--- config.mk ---
export PLATFORM = ihp-sg13g2
export DESIGN_NAME = rps_rgb_arbiter
export DESIGN_NICKNAME = d
export VERILOG_FILES = /design/src/rtl/rps_rgb_arbiter.sv
export SDC_FILE = /design/constraint.sdc
export NUM_CORES = 1
export LEC_CHECK = 0
export ABC_AREA = 1
export BUFFER_PORTS_ARGS = -buffer_cell sg13g2_buf_1
export CAP_MARGIN = 20
export CORE_UTILIZATION = 60
export CTS_CLUSTER_DIAMETER = 150
export CTS_CLUSTER_SIZE = 8
export DETAILED_ROUTE_END_ITERATION = 10
export GPL_TIMING_DRIVEN = 0
export PLACE_DENSITY = 0.89
export SLEW_MARGIN = 20
export SYNTH_ARGS = -nofsm -noshare
export SYNTH_HDL_FRONTEND = slang
export SYNTH_SLANG_ARGS = --single-unit
--- constraint.sdc ---
create_clock -name clk -period 2.85 [get_ports clk]
set_input_delay 0.1425 -clock clk [delete_from_list [all_inputs] [get_ports clk]]
set_output_delay 0.1425 -clock clk [all_outputs]
set_load 0.03 [all_outputs]
--- src/rtl/rps_rgb_arbiter.sv ---
// N-channel debounced button race: first channel to reach its press
// threshold locks and drives its colour on the registered RGB outputs.
module rps_rgb_arbiter #(
    parameter int                     N_CH        = 3,
    parameter int                     DEB_CYCLES  = 1000,
    parameter int                     CNT_W       = 4,
    parameter logic [N_CH*CNT_W-1:0]  THRESH      = {4'd1, 4'd1, 4'd3},
    parameter logic [N_CH*3-1:0]      COLOUR      = {3'b110, 3'b101, 3'b011},
    parameter logic [2:0]             IDLE_RGB    = 3'b000,
    parameter int                     HOLD_CYCLES = 0
) (
    input  logic            clk,
    input  logic            rst_n,
    input  logic [N_CH-1:0] btn_n,
    input  logic            clr,
    output logic            led_r,
    output logic            led_g,
    output logic            led_b,
    output logic            win_valid,
    output logic [2:0]      win_idx
);

    localparam int DW = $clog2(DEB_CYCLES + 1);
    localparam int HW = (HOLD_CYCLES > 0) ? $clog2(HOLD_CYCLES + 1) : 1;
    localparam logic [DW-1:0] DEB_LAST  = DW'(DEB_CYCLES - 1);
    localparam logic [HW-1:0] HOLD_LAST = HW'(HOLD_CYCLES - 1);

    typedef enum logic {
        S_IDLE,
        S_LOCKED
    } state_t;

    logic [N_CH-1:0]  r_s1;
    logic [N_CH-1:0]  r_s2;
    logic [N_CH-1:0]  r_stable;
    logic [N_CH-1:0]  r_stab_d;
    logic [N_CH-1:0]  r_press;
    logic [DW-1:0]    r_deb [N_CH];

    logic [CNT_W-1:0] r_cnt [N_CH];
    logic [HW-1:0]    r_hold;
    state_t           r_state;
    logic [2:0]       r_rgb;
    logic             r_valid;
    logic [2:0]       r_idx;

    logic [CNT_W-1:0] w_thr [N_CH];
    logic [2:0]       w_col [N_CH];
    logic [N_CH-1:0]  w_hit;
    logic             w_any;
    logic [2:0]       w_sel;
    logic [2:0]       w_sel_rgb;

    for (genvar g = 0; g < N_CH; g++) begin : g_tab
        assign w_thr[g] = THRESH[g*CNT_W +: CNT_W];
        assign w_col[g] = COLOUR[g*3 +: 3];
        assign w_hit[g] = r_press[g] &&
            (({1'b0, r_cnt[g]} + (CNT_W+1)'(1)) >= {1'b0, w_thr[g]});
    end

    always_ff @(posedge clk or negedge rst_n) begin
        if (!rst_n) begin
            r_s1 <= '1;
            r_s2 <= '1;
        end else begin
            r_s1 <= btn_n;
            r_s2 <= r_s1;
        end
    end

    // Stable level flips only after DEB_CYCLES consecutive differing samples
    always_ff @(posedge clk or negedge rst_n) begin
        if (!rst_n) begin
            r_stable <= '1;
            r_stab_d <= '1;
            r_press  <= '0;
            for (int i = 0; i < N_CH; i++) begin
                r_deb[i] <= '0;
            end
        end else begin
            r_stab_d <= r_stable;
            r_press  <= r_stab_d & ~r_stable;
            for (int i = 0; i < N_CH; i++) begin
                if (r_s2[i] == r_stable[i]) begin
                    r_deb[i] <= '0;
                end else if (r_deb[i] == DEB_LAST) begin
                    r_stable[i] <= r_s2[i];
                    r_deb[i]    <= '0;
                end else begin
                    r_deb[i] <= r_deb[i] + DW'(1);
                end
            end
        end
    end

    // Later (higher) indices override, so the highest qualifying channel wins
    always_comb begin
        w_any     = 1'b0;
        w_sel     = '0;
        w_sel_rgb = IDLE_RGB;
        for (int i = 0; i < N_CH; i++) begin
            if (w_hit[i]) begin
                w_any     = 1'b1;
                w_sel     = 3'(i);
                w_sel_rgb = w_col[i];
            end
        end
    end

    always_ff @(posedge clk or negedge rst_n) begin
        if (!rst_n) begin
            r_state <= S_IDLE;
            r_rgb   <= IDLE_RGB;
            r_valid <= 1'b0;
            r_idx   <= '0;
            r_hold  <= '0;
            for (int i = 0; i < N_CH; i++) begin
                r_cnt[i] <= '0;
            end
        end else if (clr) begin
            r_state <= S_IDLE;
            r_rgb   <= IDLE_RGB;
            r_valid <= 1'b0;
            r_idx   <= '0;
            r_hold  <= '0;
            for (int i = 0; i < N_CH; i++) begin
                r_cnt[i] <= '0;
            end
        end else begin
            unique case (r_state)
                S_IDLE: begin
                    for (int i = 0; i < N_CH; i++) begin
                        if (r_press[i] && (r_cnt[i] < w_thr[i])) begin
                            r_cnt[i] <= r_cnt[i] + CNT_W'(1);
                        end
                    end
                    if (w_any) begin
                        r_state <= S_LOCKED;
                        r_rgb   <= w_sel_rgb;
                        r_valid <= 1'b1;
                        r_idx   <= w_sel;
                        r_hold  <= '0;
                    end
                end
                S_LOCKED: begin
                    if (HOLD_CYCLES > 0) begin
                        if (r_hold == HOLD_LAST) begin
                            r_state <= S_IDLE;
                            r_rgb   <= IDLE_RGB;
                            r_valid <= 1'b0;
                            r_idx   <= '0;
                            r_hold  <= '0;
                            for (int i = 0; i < N_CH; i++) begin
                                r_cnt[i] <= '0;
                            end
                        end else begin
                            r_hold <= r_hold + HW'(1);
                        end
                    end
                end
                default: begin
                    r_state <= S_IDLE;
                end
            endcase
        end
    end

    assign led_r     = r_rgb[2];
    assign led_g     = r_rgb[1];
    assign led_b     = r_rgb[0];
    assign win_valid = r_valid;
    assign win_idx   = r_idx;

endmodule

==> qor.log, run 1 <==
qor: outcome.status finished, final reports clean
qor: route.detail_route.iter0.violations 66
qor: floorplanning.tapcell.inserted 0
qor: floorplanning.floorplan.die.height 119 um
qor: place.detailedPlacementHpwl 4200 um
qor: final_layout.multiInputGateArea 0.00126 mm^2
qor: worst_setup_path.r2r_setup_slack 1.75 ns
qor: power_and_ir_drop.p_comb_share 2.4%
qor: synth.yosys.area.top_type_share 64.8%
qor: global_route.number_of_global_route_vias_before_repair 1646
qor: timing.maxSlewViolCount 0
qor: power_and_ir_drop.static-leakage-power 155 nW
qor: global_route.gr-usage-metal2 15.9%
qor: timing.final_hold_viol_count 0
qor: route.wl 5470 um
qor: timing.max_fanout_violation_count 0
qor: route.route.detailed.drc 0
qor: clocking.numCtsBuffers 9
qor: power_and_ir_drop.net_switching_component_of_the_power 0.176 mW
qor: global_route.initial_antenna_violation_count 0
qor: synth.synthesis.instances 238
qor: final_layout.final_cells 269
qor: worst_setup_path.worst_r2r_end r_deb[29]
qor: final_layout.n_fill_cell 287
qor: clocking.clk-insertion-delay-late 0.23 ns
qor: clocking.max-clock-path-buffers 2
qor: final_layout.area.sequential 0.00274 mm^2
qor: clocking.cts.sinks 56
qor: timing.least_margin_pin_slew 0.238 ns
qor: global_route.overflow 0
qor: floorplanning.core_ar 0.00663 mm^2
qor: worst_setup_path.worst-endpoint-required 2.96 ns
qor: final_layout.number_of_antenna_repair_diodes 0
qor: worst_setup_path.crit_path_max_fanout 5
qor: worst_hold_path.holdPathStages 2
qor: flow_run.drv_cap 0
qor: synth.ys.warnings.count 1
qor: worst_hold_path.min_from btn_n[1]
qor: timing.finClkSkew 0.00380 ns
qor: worst_hold_path.hold_path.class in -> reg
qor: synth.ys_ff_latch 56
qor: timing.period_share 38.5%
qor: synth.netlist.top_cell.by_area sg13g2_dfrbpq_1
qor: timing.setup_repair_after_global_routing_missed_its_margin false
qor: clocking.tritoncts built
qor: timing.setup_violations 0
qor: worst_setup_path.critPathArrivalTime 1.20 ns
qor: global_route.gr-max-usage-layer Metal2
qor: power_and_ir_drop.p_int 1.20 mW
qor: worst_setup_path.critPathCaptureType flop
qor: worst_setup_path.worst_r2r_path_depth 6
qor: synth.yosys.cell_types.count 20
qor: route.routed_via_density 5.83
qor: synth.synth_seq_area_share 64.8%
qor: clocking.cts_post_setup_buffers_inserted 0
qor: place.gp_congestion 0.461
qor: power_and_ir_drop.power_density 303 mW/mm^2
qor: route.ant_nets 0
qor: route.route.vias.total 1569
qor: synth.synth.area.top_cells sg13g2_dfrbpq_1, sg13g2_nor2_1, sg13g2_inv_1
qor: worst_hold_path.hold_path_end r_s1[1]
qor: worst_setup_path.setup.worst_path.class reg -> reg
qor: power_and_ir_drop.clock_power_share 19.3%
qor: synth.syn_nets 244
qor: floorplanning.io-pin-count 13
qor: final_layout.layout-area-overhead-vs-synth 7.08%
qor: global_route.grt_use_total 5.90%
qor: power_and_ir_drop.seq_power_share 78.3%
qor: timing.max_freq 0.910 GHz
qor: timing.fin_crit 1.10 ns
qor: route.drt-wirelength-per-cell 20.3 um
qor: worst_setup_path.start_kind flop
qor: global_route.grt_pass1_wl 9300 um
qor: global_route.maximum_number_of_pins_on_one_net_before_global_route_repair 9
qor: synth.mappedNetlistArea 0.00423 mm^2
qor: place.port_buffers 11
qor: final_layout.drive_above_1_share 6.32%
qor: timing.finalSetupTns 0 ns
qor: floorplanning.floorplan.die_area 0.0142 mm^2
qor: worst_setup_path.r2r_start r_deb[20]
qor: place.place.detailed.instances 259
qor: synth.postSynthAreaPerCell 17.8 um^2
qor: clocking.post_cts_resize_count 0
qor: power_and_ir_drop.power.ir.vdd_worst 1.63 mV
qor: clocking.clock_edge_transition_at_the_registers_on_the_reported_setup_and_hold_paths 0.05 ns
qor: power_and_ir_drop.power.share.switching 12.8%
qor: global_route.metal4_usage 0.571%
qor: floorplanning.rows 21
qor: floorplanning.floorplan.initialDensity 63.8%
qor: clocking.h-tree-depth 3
qor: floorplanning.die_x 119 um
qor: global_route.use_metal3 8.18%
qor: final_layout.fin_nets 277
qor: route.drtPass1Iterations 4
qor: clocking.clock-root-buffer sg13g2_buf_4
qor: timing.slew-limit-headroom 90.5%
worst max path at each step:
stage / from / endpoint / slack, ns
finish: r_deb[20] / r_deb[29] / 1.75
global route: r_cnt[11] / win_idx[0] / 1.64
CTS: r_deb[20] / r_deb[29] / 1.76
detailed placement: r_deb[20] / r_deb[29] / 1.78
global placement: rst_n / win_idx[1] / 1.17
floorplan: r_deb[10] / r_deb[19] / 1.96
cell usage in the layout (no fill, tap or decap), types with 3 or more instances in the layout:
cell / instances
sg13g2_nor2_1: 31
sg13g2_dfrbpq_1: 56
sg13g2_nor3_2: 3
sg13g2_nand2_1: 24
sg13g2_nand4_1: 3
sg13g2_nand2b_1: 4
sg13g2_a21oi_1: 15
sg13g2_buf_1: 22
sg13g2_mux2_1: 3
sg13g2_inv_1: 39
sg13g2_nand3_1: 11
sg13g2_nor3_1: 19
sg13g2_xor2_1: 3
sg13g2_o21ai_1: 7
sg13g2_buf_4: 9
sg13g2_nor2b_1: 11
power by group through the flow:
stage	clock, mW	combinational, mW	sequential, mW
2_1_floorplan	0	0.0131	1.09
3_3_place_gp	0	0.0265	1.09
3_5_place_dp	0	0.0318	1.09
4_1_cts	0.275	0.0319	1.07
5_1_grt	0.302	0.0365	1.07
6_report	0.264	0.0326	1.07
logic make-up after synthesis:
logic type | share of synthesized area, %
AO/OA/AOI/OAI | 4.72
XOR/XNOR | 1.03
buffers and inverters | 5.19
flip-flops | 64.8
multiplexers | 1.29
other | 0.172
AND/OR/NAND/NOR | 22.8
cells in the mapped netlist:
cell type,n
sg13g2_a21oi_1,15
sg13g2_and2_1,2
sg13g2_buf_1,1
sg13g2_dfrbpq_1,56
sg13g2_inv_1,39
sg13g2_mux2_1,3
sg13g2_nand2_1,24
sg13g2_nand2_2,2
sg13g2_nand2b_1,4
sg13g2_nand3_1,11
sg13g2_nand4_1,3
sg13g2_nor2_1,31
sg13g2_nor2_2,2
sg13g2_nor2b_1,11
sg13g2_nor2b_2,1
sg13g2_nor3_1,19
sg13g2_nor3_2,3
sg13g2_o21ai_1,7
sg13g2_tielo,1
sg13g2_xor2_1,3
layer usage:
metal,routed length [um],up-vias
Metal1,-,860
Metal2,3110,669
Metal3,2090,40
Metal4,263,0
Metal5,0,-
worst max-delay path: stages, from the launching register on:
cell and delay, ns:
sg13g2_dfrbpq_1 0.22, sg13g2_nand3_1 0.20, sg13g2_nor3_2 0.19, sg13g2_nand4_1 0.20, sg13g2_nand2_1 0.07, sg13g2_nand2_1 0.05
sg13g2_nor2_1 0.06
stage by stage:
| step | cell area, um^2 | hold slack [ns] | setup slack (ns) | utilization [%] | power, mW |
|---|---|---|---|---|---|
| 6_report | 4530 | 0.0171 | 1.75 | 68.3 | 1.37 |
| 4_1_cts | 4510 | 0.00442 | 1.76 | 68.1 | 1.38 |
| 5_1_grt | 4530 | 0.0126 | 1.64 | 68.3 | 1.41 |
| 2_1_floorplan | 4230 | 0.184 | 1.96 | - | 1.10 |
| 3_3_place_gp | 4310 | 0.184 | 1.17 | 65.0 | 1.12 |
| 3_5_place_dp | 4380 | 0.184 | 1.78 | 66.1 | 1.12 |
state kept, by name, indices dropped and copies added (netlist names):
signal	flops
r_deb	30
r_cnt	4
r_press	3
r_rgb	3
r_s1	3
r_s2	3
r_stab_d	3
r_stable	3
win_idx	2
r_state	1
win_valid	1
final cells by class:
class	instances	area share, %
clock buffers	9	2.88
repair buffers	22	3.72
inverters	39	4.69
multi-input cells	141	27.8
flip-flops and latches	56	60.6
plain buffers	1	0.160
tie cells	1	0.160
repair_timing:
action,in CTS,in global routing
hold buffers,0,1
setup endpoints to repair,0,0
hold endpoints to repair,0,1
Note: power is estimated with default switching activity, not from simulation.
==> run 2: changes to the inputs <==
--- a/config.mk
+++ b/config.mk
@@ -5,15 +5,15 @@
 export SDC_FILE = /design/constraint.sdc
 export NUM_CORES = 1
 export LEC_CHECK = 0
-export ABC_AREA = 1
+export ABC_AREA = 0
 export BUFFER_PORTS_ARGS = -buffer_cell sg13g2_buf_1
 export CAP_MARGIN = 20
-export CORE_UTILIZATION = 60
+export CORE_UTILIZATION = 52
 export CTS_CLUSTER_DIAMETER = 150
 export CTS_CLUSTER_SIZE = 8
 export DETAILED_ROUTE_END_ITERATION = 10
 export GPL_TIMING_DRIVEN = 0
-export PLACE_DENSITY = 0.89
+export PLACE_DENSITY = 0.82
 export SLEW_MARGIN = 20
 export SYNTH_ARGS = -nofsm -noshare
 export SYNTH_HDL_FRONTEND = slang
==> constraint.sdc (replaced) <==
create_clock -name clk -period 0.9 [get_ports clk]
set_input_delay 0.045 -clock clk [delete_from_list [all_inputs] [get_ports clk]]
set_output_delay 0.045 -clock clk [all_outputs]
set_load 0.03 [all_outputs]
==> run 2 against run 1 <==
Net effect: the run now ends with setup timing unresolved; cell count rose by 14%; synthesized cell count rose by 0.42%; maximum frequency grew 13%; combinational power grew to 3.8 times the previous value; highest routed layer unchanged.
==> qor.log, run 2 <==
qor: flow_run.drv_cap 0
qor: timing.setup_violations 13
qor: place.place_worst_setup_slack -0.201 ns
qor: route.route.vias.total 1937
qor: place.placed_area 0.00467 mm^2
qor: synth.synthesis.instances 239
qor: power_and_ir_drop.p_int 3.82 mW
qor: floorplanning.floorplan.initialDensity 53.5%
qor: clocking.h-tree-depth 3
qor: outcome.status finished, violations left
qor: final_layout.largest_registers r_deb (30), r_cnt (4)
qor: synth.post_synth_most_frequent_cells sg13g2_dfrbpq_1, sg13g2_nor2_1, sg13g2_inv_1, sg13g2_nand2_1, sg13g2_a21oi_1
qor: synth.yosys.cell_types.count 28
qor: global_route.maximum_number_of_pins_on_one_net_before_global_route_repair 9
qor: final_layout.top_register r_deb
qor: worst_setup_path.r2r_setup_slack -0.07 ns
qor: timing.maxSlewViolCount 0
qor: route.wl_metal4 143 um
qor: outcome.violations setup timing
qor: global_route.initial_antenna_violation_count 0
qor: place.detailedPlacementHpwl 4160 um
qor: route.route.detailed.drc 0
qor: synth.ys_ff_latch 56
qor: final_layout.number_of_antenna_repair_diodes 0
qor: timing.least_margin_pin_slew 0.318 ns
qor: final_layout.largest_reg_flops 30
qor: route.detail_route.iter0.violations 172
qor: final_layout.fin_nets 316
qor: synth.netlist.top_cell.by_area sg13g2_dfrbpq_1
qor: final_layout.most-common-layout-cells sg13g2_buf_1, sg13g2_dfrbpq_1, sg13g2_nor2_1, sg13g2_dfrbpq_2, sg13g2_inv_1
qor: floorplanning.tapcell.inserted 0
qor: timing.setup_repair_after_global_routing_missed_its_margin true
qor: place.gp_congestion 0.467
qor: place.port_buffers 11
qor: power_and_ir_drop.power_density 837 mW/mm^2
qor: route.routed_via_density 6.29
qor: floorplanning.rows 24
qor: power_and_ir_drop.power.ir.vdd_worst 6.34 mV
qor: timing.final.setup.worst_slack -0.0735 ns
qor: timing.period_share 108%
qor: timing.max_freq 1.03 GHz
qor: floorplanning.die_x 128 um
qor: global_route.overflow 0
qor: synth.syn_nets 245
qor: final_layout.drive_above_1_share 18.5%
qor: final_layout.final_cell_area 0.00527 mm^2
qor: route.drt-wirelength-per-cell 22.3 um
qor: worst_setup_path.setup.worst_path.class reg -> reg
qor: synth.yosys.area.top_type_share 61.0%
qor: route.drtPass1Iterations 4
qor: global_route.number_of_global_route_vias_before_repair 1865
qor: timing.final_hold_viol_count 0
qor: route.route.layer.metal2.wl 3970 um
qor: clocking.clock_edge_transition_at_the_registers_on_the_reported_setup_and_hold_paths 0.05 ns
qor: floorplanning.floorplan.die.height 128 um
qor: route.ant_nets 0
qor: floorplanning.floorplan.die_area 0.0164 mm^2
qor: worst_setup_path.critPathArrivalTime 1.08 ns
qor: clocking.numCtsBuffers 9
qor: worst_setup_path.start_kind flop
qor: global_route.grt_pass1_wl 10300 um
qor: final_layout.layout-area-overhead-vs-synth 17.2%
qor: timing.finClkSkew 0.00487 ns
qor: synth.mappedNetlistArea 0.00450 mm^2
qor: route.top_layer_used Metal4
qor: floorplanning.core_ar 0.00840 mm^2
qor: floorplanning.io-pin-count 13
qor: worst_setup_path.worst-endpoint-required 1.00 ns
qor: clocking.clk-insertion-delay-late 0.23 ns
qor: clocking.tritoncts built
qor: power_and_ir_drop.net_switching_component_of_the_power 0.593 mW
qor: final_layout.n_fill_cell 390
qor: timing.fin_hold_ws 0.126 ns
qor: worst_setup_path.critPathCaptureType flop
qor: synth.postSynthAreaPerCell 18.8 um^2
qor: synth.synth.area.top_cells sg13g2_dfrbpq_1, sg13g2_nor2_1, sg13g2_xnor2_1
qor: clocking.cts.sinks 56
qor: final_layout.mostFrequentLayoutCell sg13g2_buf_1
qor: clocking.max-clock-path-buffers 2
qor: synth.post-synth-top-count-cell sg13g2_dfrbpq_1
qor: synth.synth_seq_area_share 61.0%
qor: global_route.grt_use_total 5.49%
qor: timing.slew-limit-headroom 87.3%
qor: timing.max_fanout_violation_count 0
qor: worst_setup_path.crit_path_max_fanout 3
qor: power_and_ir_drop.static-leakage-power 227 nW
qor: power_and_ir_drop.p_comb_share 2.8%
qor: route.dr_wl_metal3 2750 um
qor: synth.yosys_most_used_dff sg13g2_dfrbpq_1
qor: clocking.clock-root-buffer sg13g2_buf_4
qor: timing.fin_crit 0.973 ns
qor: power_and_ir_drop.seq_power_share 77.6%
qor: power_and_ir_drop.clock_power_share 19.5%
qor: synth.ys.warnings.count 1
qor: worst_hold_path.hold_path.class in -> async
qor: power_and_ir_drop.power.share.switching 13.4%
qor: route.wl 6860 um
==> run 2: metrics by stage <==
stage	utilization, %	setup TNS (ns)	power (mW)	std cells
after global routing	62.8	-1.41	4.54	308
after floorplan	-	0	3.50	239
final	62.8	-0.533	4.41	308
after CTS	59.5	-0.0520	4.42	284
after global placement	54.5	-39.54	3.56	250
after detailed placement	55.5	-3.15	3.56	262
==> run 2: worst max-delay path: stages, from the launching register on <==
cell and delay (ns):
sg13g2_dfrbpq_1 0.19, sg13g2_nand4_1 0.18, sg13g2_buf_1 0.14, sg13g2_nor4_2 0.20, sg13g2_a21oi_2 0.07, sg13g2_a21oi_2 0.06
==> run 2: per-layer routing <==
metal,global-route usage (%),vias up
Metal2,14.2,905
Metal5,0,-
Metal1,-,997
Metal3,8.42,35
Metal4,0,0
==> run 2: power by group through the flow <==
stage,registers (mW),clock network [mW],logic (mW)
2_1_floorplan,3.46,0,0.0435
3_3_place_gp,3.47,0,0.0851
3_5_place_dp,3.46,0,0.0994
4_1_cts,3.43,0.882,0.111
5_1_grt,3.42,0.976,0.138
6_report,3.43,0.863,0.125
==> run 2: worst paths after layout <==
path,from,endpoint,depth (start not counted)
max,r_deb[8],r_deb[9],5
min,rst_n,win_idx[0],2
max reg2reg,r_deb[8],r_deb[9],5
min reg2reg,r_s1[1],r_s2[1],0
max in group asynchronous,rst_n,r_stable[0],5
min in group clk,r_s1[1],r_s2[1],0
==> run 2: kinds of logic (layout without fill, tap and decap cells) <==
logic type / count (synthesis) / after routing / synth area share, %
simple gates: 106 / 106 / 21.0
flops: 56 / 56 / 61.0
compound gates: 31 / 31 / 7.14
xor+xnor: 21 / 21 / 6.77
buf+inv: 21 / 90 / 2.70
mux: 3 / 3 / 1.21
other cells: 1 / 1 / 0.161
==> run 2: what timing repair did <==
| item | CTS | global route |
|---|---|---|
| gates resized for setup | 20 | 26 |
| hold buffers | 4 | 0 |
| endpoints found under the setup margin | 20 | 30 |
| pin swaps | 12 | 18 |
| setup buffers | 10 | 24 |
| hold endpoints to repair | 4 | 0 |
==> run 2: layout make-up <==
class                           instances  area, um^2  area share, %
Sequential cell                        56        2790           52.8
Multi-Input combinational cell        161        1710           32.4
Timing Repair Buffer                   61         521           9.87
Clock buffer                            9         131           2.48
Inverter                               17        92.5           1.75
Buffer                                  3        29.0          0.550
Tie cell                                1        7.26          0.138
==> run 3: changes to the inputs <==
--- a/config.mk
+++ b/config.mk
@@ -6,14 +6,14 @@
 export NUM_CORES = 1
 export LEC_CHECK = 0
 export ABC_AREA = 0
-export BUFFER_PORTS_ARGS = -buffer_cell sg13g2_buf_1
 export CAP_MARGIN = 20
-export CORE_UTILIZATION = 52
+export CORE_UTILIZATION = 54
 export CTS_CLUSTER_DIAMETER = 150
 export CTS_CLUSTER_SIZE = 8
 export DETAILED_ROUTE_END_ITERATION = 10
+export DONT_BUFFER_PORTS = 1
 export GPL_TIMING_DRIVEN = 0
-export PLACE_DENSITY = 0.82
+export PLACE_DENSITY = 0.83
 export SLEW_MARGIN = 20
 export SYNTH_ARGS = -nofsm -noshare
 export SYNTH_HDL_FRONTEND = slang
==> run 3 against run 2 <==
Net effect: the run ends with hold timing, setup timing unresolved; critical path depth did not move; utilization is 2.8 points higher; combinational power fell by 28%; flip-flop and latch count stayed put; sequential share of layout area is 0.98 points higher; non-clock buffer count down 12; total power shrank 0.86%; clock skew up 0.00051 ns; sequential power hardly changed; clock power hardly changed; routed wire length grew 1.2%.
==> qor.log, run 3 (synthesis gave the netlist of run 2 again) <==
qor: route.drtPass1Iterations 4
qor: final_layout.final_cell_area 0.00517 mm^2
qor: power_and_ir_drop.power_density 846 mW/mm^2
qor: floorplanning.die_x 126 um
qor: place.detailedPlacementHpwl 3810 um
qor: worst_setup_path.crit_path_max_fanout 5
qor: timing.period_share 104%
qor: clocking.cts_hold_buffers 4
qor: final_layout.n_fill_cell 360
qor: worst_setup_path.critPathArrivalTime 1.04 ns
qor: worst_setup_path.worst-endpoint-required 1.01 ns
qor: timing.max_fanout_violation_count 0
qor: floorplanning.rows 23
qor: final_layout.layout-area-overhead-vs-synth 15.0%
qor: timing.least_margin_pin_slew 0.298 ns
qor: power_and_ir_drop.p_int 3.82 mW
qor: final_layout.area.sequential 0.00278 mm^2
qor: clocking.clk-insertion-delay-late 0.23 ns
qor: worst_setup_path.critical_path.max_stage_delay 0.22 ns
qor: worst_setup_path.critPathCaptureType flop
qor: floorplanning.core_ar 0.00789 mm^2
qor: final_layout.drive_above_1_share 19.9%
qor: final_layout.largest_registers r_deb (30), r_cnt (4)
qor: timing.fin_crit 0.936 ns
qor: floorplanning.floorplan.die.height 126 um
qor: place.place_worst_setup_slack -0.137 ns
qor: route.dr_wl_metal3 2490 um
qor: floorplanning.io-pin-count 13
qor: timing.slew-limit-headroom 88.1%
qor: worst_setup_path.start_kind flop
qor: worst_setup_path.worstPathBufferInverterCount 1
qor: power_and_ir_drop.clock_power_share 19.7%
qor: worst_setup_path.worst_r2r_end r_deb[13]
qor: route.wl 6940 um
qor: route.drt-wirelength-per-cell 23.5 um
qor: route.ant_nets 0
qor: final_layout.most-common-layout-cells sg13g2_buf_1, sg13g2_dfrbpq_1, sg13g2_nor2_1, sg13g2_dfrbpq_2, sg13g2_inv_1
qor: timing.finClkSkew 0.00538 ns
qor: final_layout.multiInputGateArea 0.00172 mm^2
qor: timing.fin_hold_ws -0.0831 ns
qor: timing.maxSlewViolCount 0
qor: final_layout.largest_reg_flops 30
qor: place.gp_congestion 0.457
qor: power_and_ir_drop.net_switching_component_of_the_power 0.560 mW
qor: final_layout.mostFrequentLayoutCell sg13g2_buf_1
qor: flow_run.drv_cap 0
qor: route.wl_metal4 473 um
qor: power_and_ir_drop.power.ir.vdd_worst 6.17 mV
qor: worst_setup_path.r2r_start r_deb[16]
qor: worst_setup_path.worst_setup_path_endpoint r_deb[13]
qor: final_layout.fin_nets 304
qor: worst_setup_path.r2r_setup_slack -0.04 ns
qor: worst_setup_path.cpMaxStageDelayCell sg13g2_dfrbpq_2
qor: final_layout.top_register r_deb
qor: worst_hold_path.hold_path.class in -> async
qor: outcome.violations hold timing, setup timing
qor: timing.final.setup.worst_slack -0.0362 ns
qor: clocking.h-tree-depth 3
qor: timing.final_hold_viol_count 56
qor: clocking.clock-root-buffer sg13g2_buf_4
qor: floorplanning.tapcell.inserted 0
qor: worst_setup_path.setup.worst_path.class reg -> reg
qor: floorplanning.floorplan.die_area 0.0159 mm^2
qor: timing.max_freq 1.07 GHz
qor: clocking.numCtsBuffers 9
qor: global_route.grt_use_total 5.42%
qor: worst_setup_path.timing.critical_path.max_delay_family simple AND/OR/NAND/NOR gates
qor: worst_setup_path.crit_path_start r_deb[16]
qor: global_route.number_of_global_route_vias_before_repair 1689
qor: place.port_buffers 0
qor: floorplanning.floorplan.initialDensity 57.1%
qor: route.routed_via_density 6.56
qor: clocking.clock_edge_transition_at_the_registers_on_the_reported_setup_and_hold_paths 0.05 ns
qor: route.route.detailed.drc 0
qor: timing.setup_violations 13
qor: clocking.max-clock-path-buffers 2
qor: power_and_ir_drop.p_comb_share 2.1%
qor: route.detail_route.iter0.violations 156
qor: clocking.cts.sinks 56
qor: global_route.maximum_number_of_pins_on_one_net_before_global_route_repair 57
qor: worst_setup_path.worst_r2r_path_depth 5
qor: route.route.vias.total 1941
qor: power_and_ir_drop.power.share.switching 12.8%
qor: global_route.initial_antenna_violation_count 0
qor: global_route.grt_pass1_wl 9660 um
qor: place.placed_area 0.00452 mm^2
qor: clocking.tritoncts built
qor: worst_setup_path.critical_path.cell_chain nand3_1 -> nand3b_1 -> buf_2 -> o21ai_1 -> a21oi_1
qor: power_and_ir_drop.static-leakage-power 199 nW
qor: route.route.layer.metal2.wl 3980 um
qor: power_and_ir_drop.seq_power_share 78.3%
qor: timing.setup_repair_after_global_routing_missed_its_margin true
qor: outcome.status finished, violations left
qor: worst_setup_path.crit_cells 5
qor: final_layout.number_of_antenna_repair_diodes 0
qor: global_route.overflow 0
-- run 3: changes by cell type in the layout (fill, tap and decap cells not counted), sizes merged --
| cell | before | now |
|---|---|---|
| buf | 69 | 57 |
-- run 3: timing repair --
item / CTS / global route
resized for setup: 20 / 25
pin swaps: 15 / 22
setup buffers: 18 / 24
setup endpoints to repair: 20 / 22
hold endpoints to repair: 62 / 56
gates cloned: 0 / 0
-- run 3: worst min-delay path by stage --
stage,endpoint,slack [ns],startpoint
floorplan,r_s1[0],0.1,btn_n[0]
CTS,r_deb[4],-0.08,rst_n
finish,r_deb[4],-0.08,rst_n
global route,r_deb[4],-0.10,rst_n
detailed placement,r_s1[0],0.1,btn_n[0]
global placement,r_s1[0],0.1,btn_n[0]
-- run 3: layer usage --
metal	share of wire, %	vias up	GRT usage, %
Metal1	-	973	-
Metal4	6.8	3	0
Metal5	0.058	-	0
Metal3	36	92	7.66
Metal2	57	873	14.9
-- run 3: cell type report --
class | instances | area share (%)
inverter | 17 | 1.79
timing repair buffer | 49 | 8.13
multi-input combinational | 161 | 33.2
buffer | 3 | 0.456
clock buffer | 9 | 2.52
sequential | 56 | 53.8
tie | 1 | 0.140
-- run 3: per-stage QoR --
stage | total power, mW | cells | util, % | TNS, ns | hold WS (ns)
after global routing | 4.49 | 296 | 65.6 | -1.30 | -0.104
after global placement | 3.51 | 239 | 57.1 | -0.938 | 0.0981
after CTS | 4.37 | 272 | 62.1 | -0.00643 | -0.0778
final | 4.38 | 296 | 65.6 | -0.304 | -0.0831
after detailed placement | 3.52 | 242 | 57.3 | -1.42 | 0.0983
after floorplan | 3.50 | 239 | - | 0 | 0.0958
-- run 3: power by group through the flow --
stage,combinational (mW),clock [mW],sequential [mW]
after floorplan,0.0435,0,3.46
after global placement,0.0505,0,3.46
after detailed placement,0.0544,0,3.47
after CTS,0.0738,0.876,3.42
after global routing,0.0989,0.973,3.42
final,0.0898,0.862,3.42
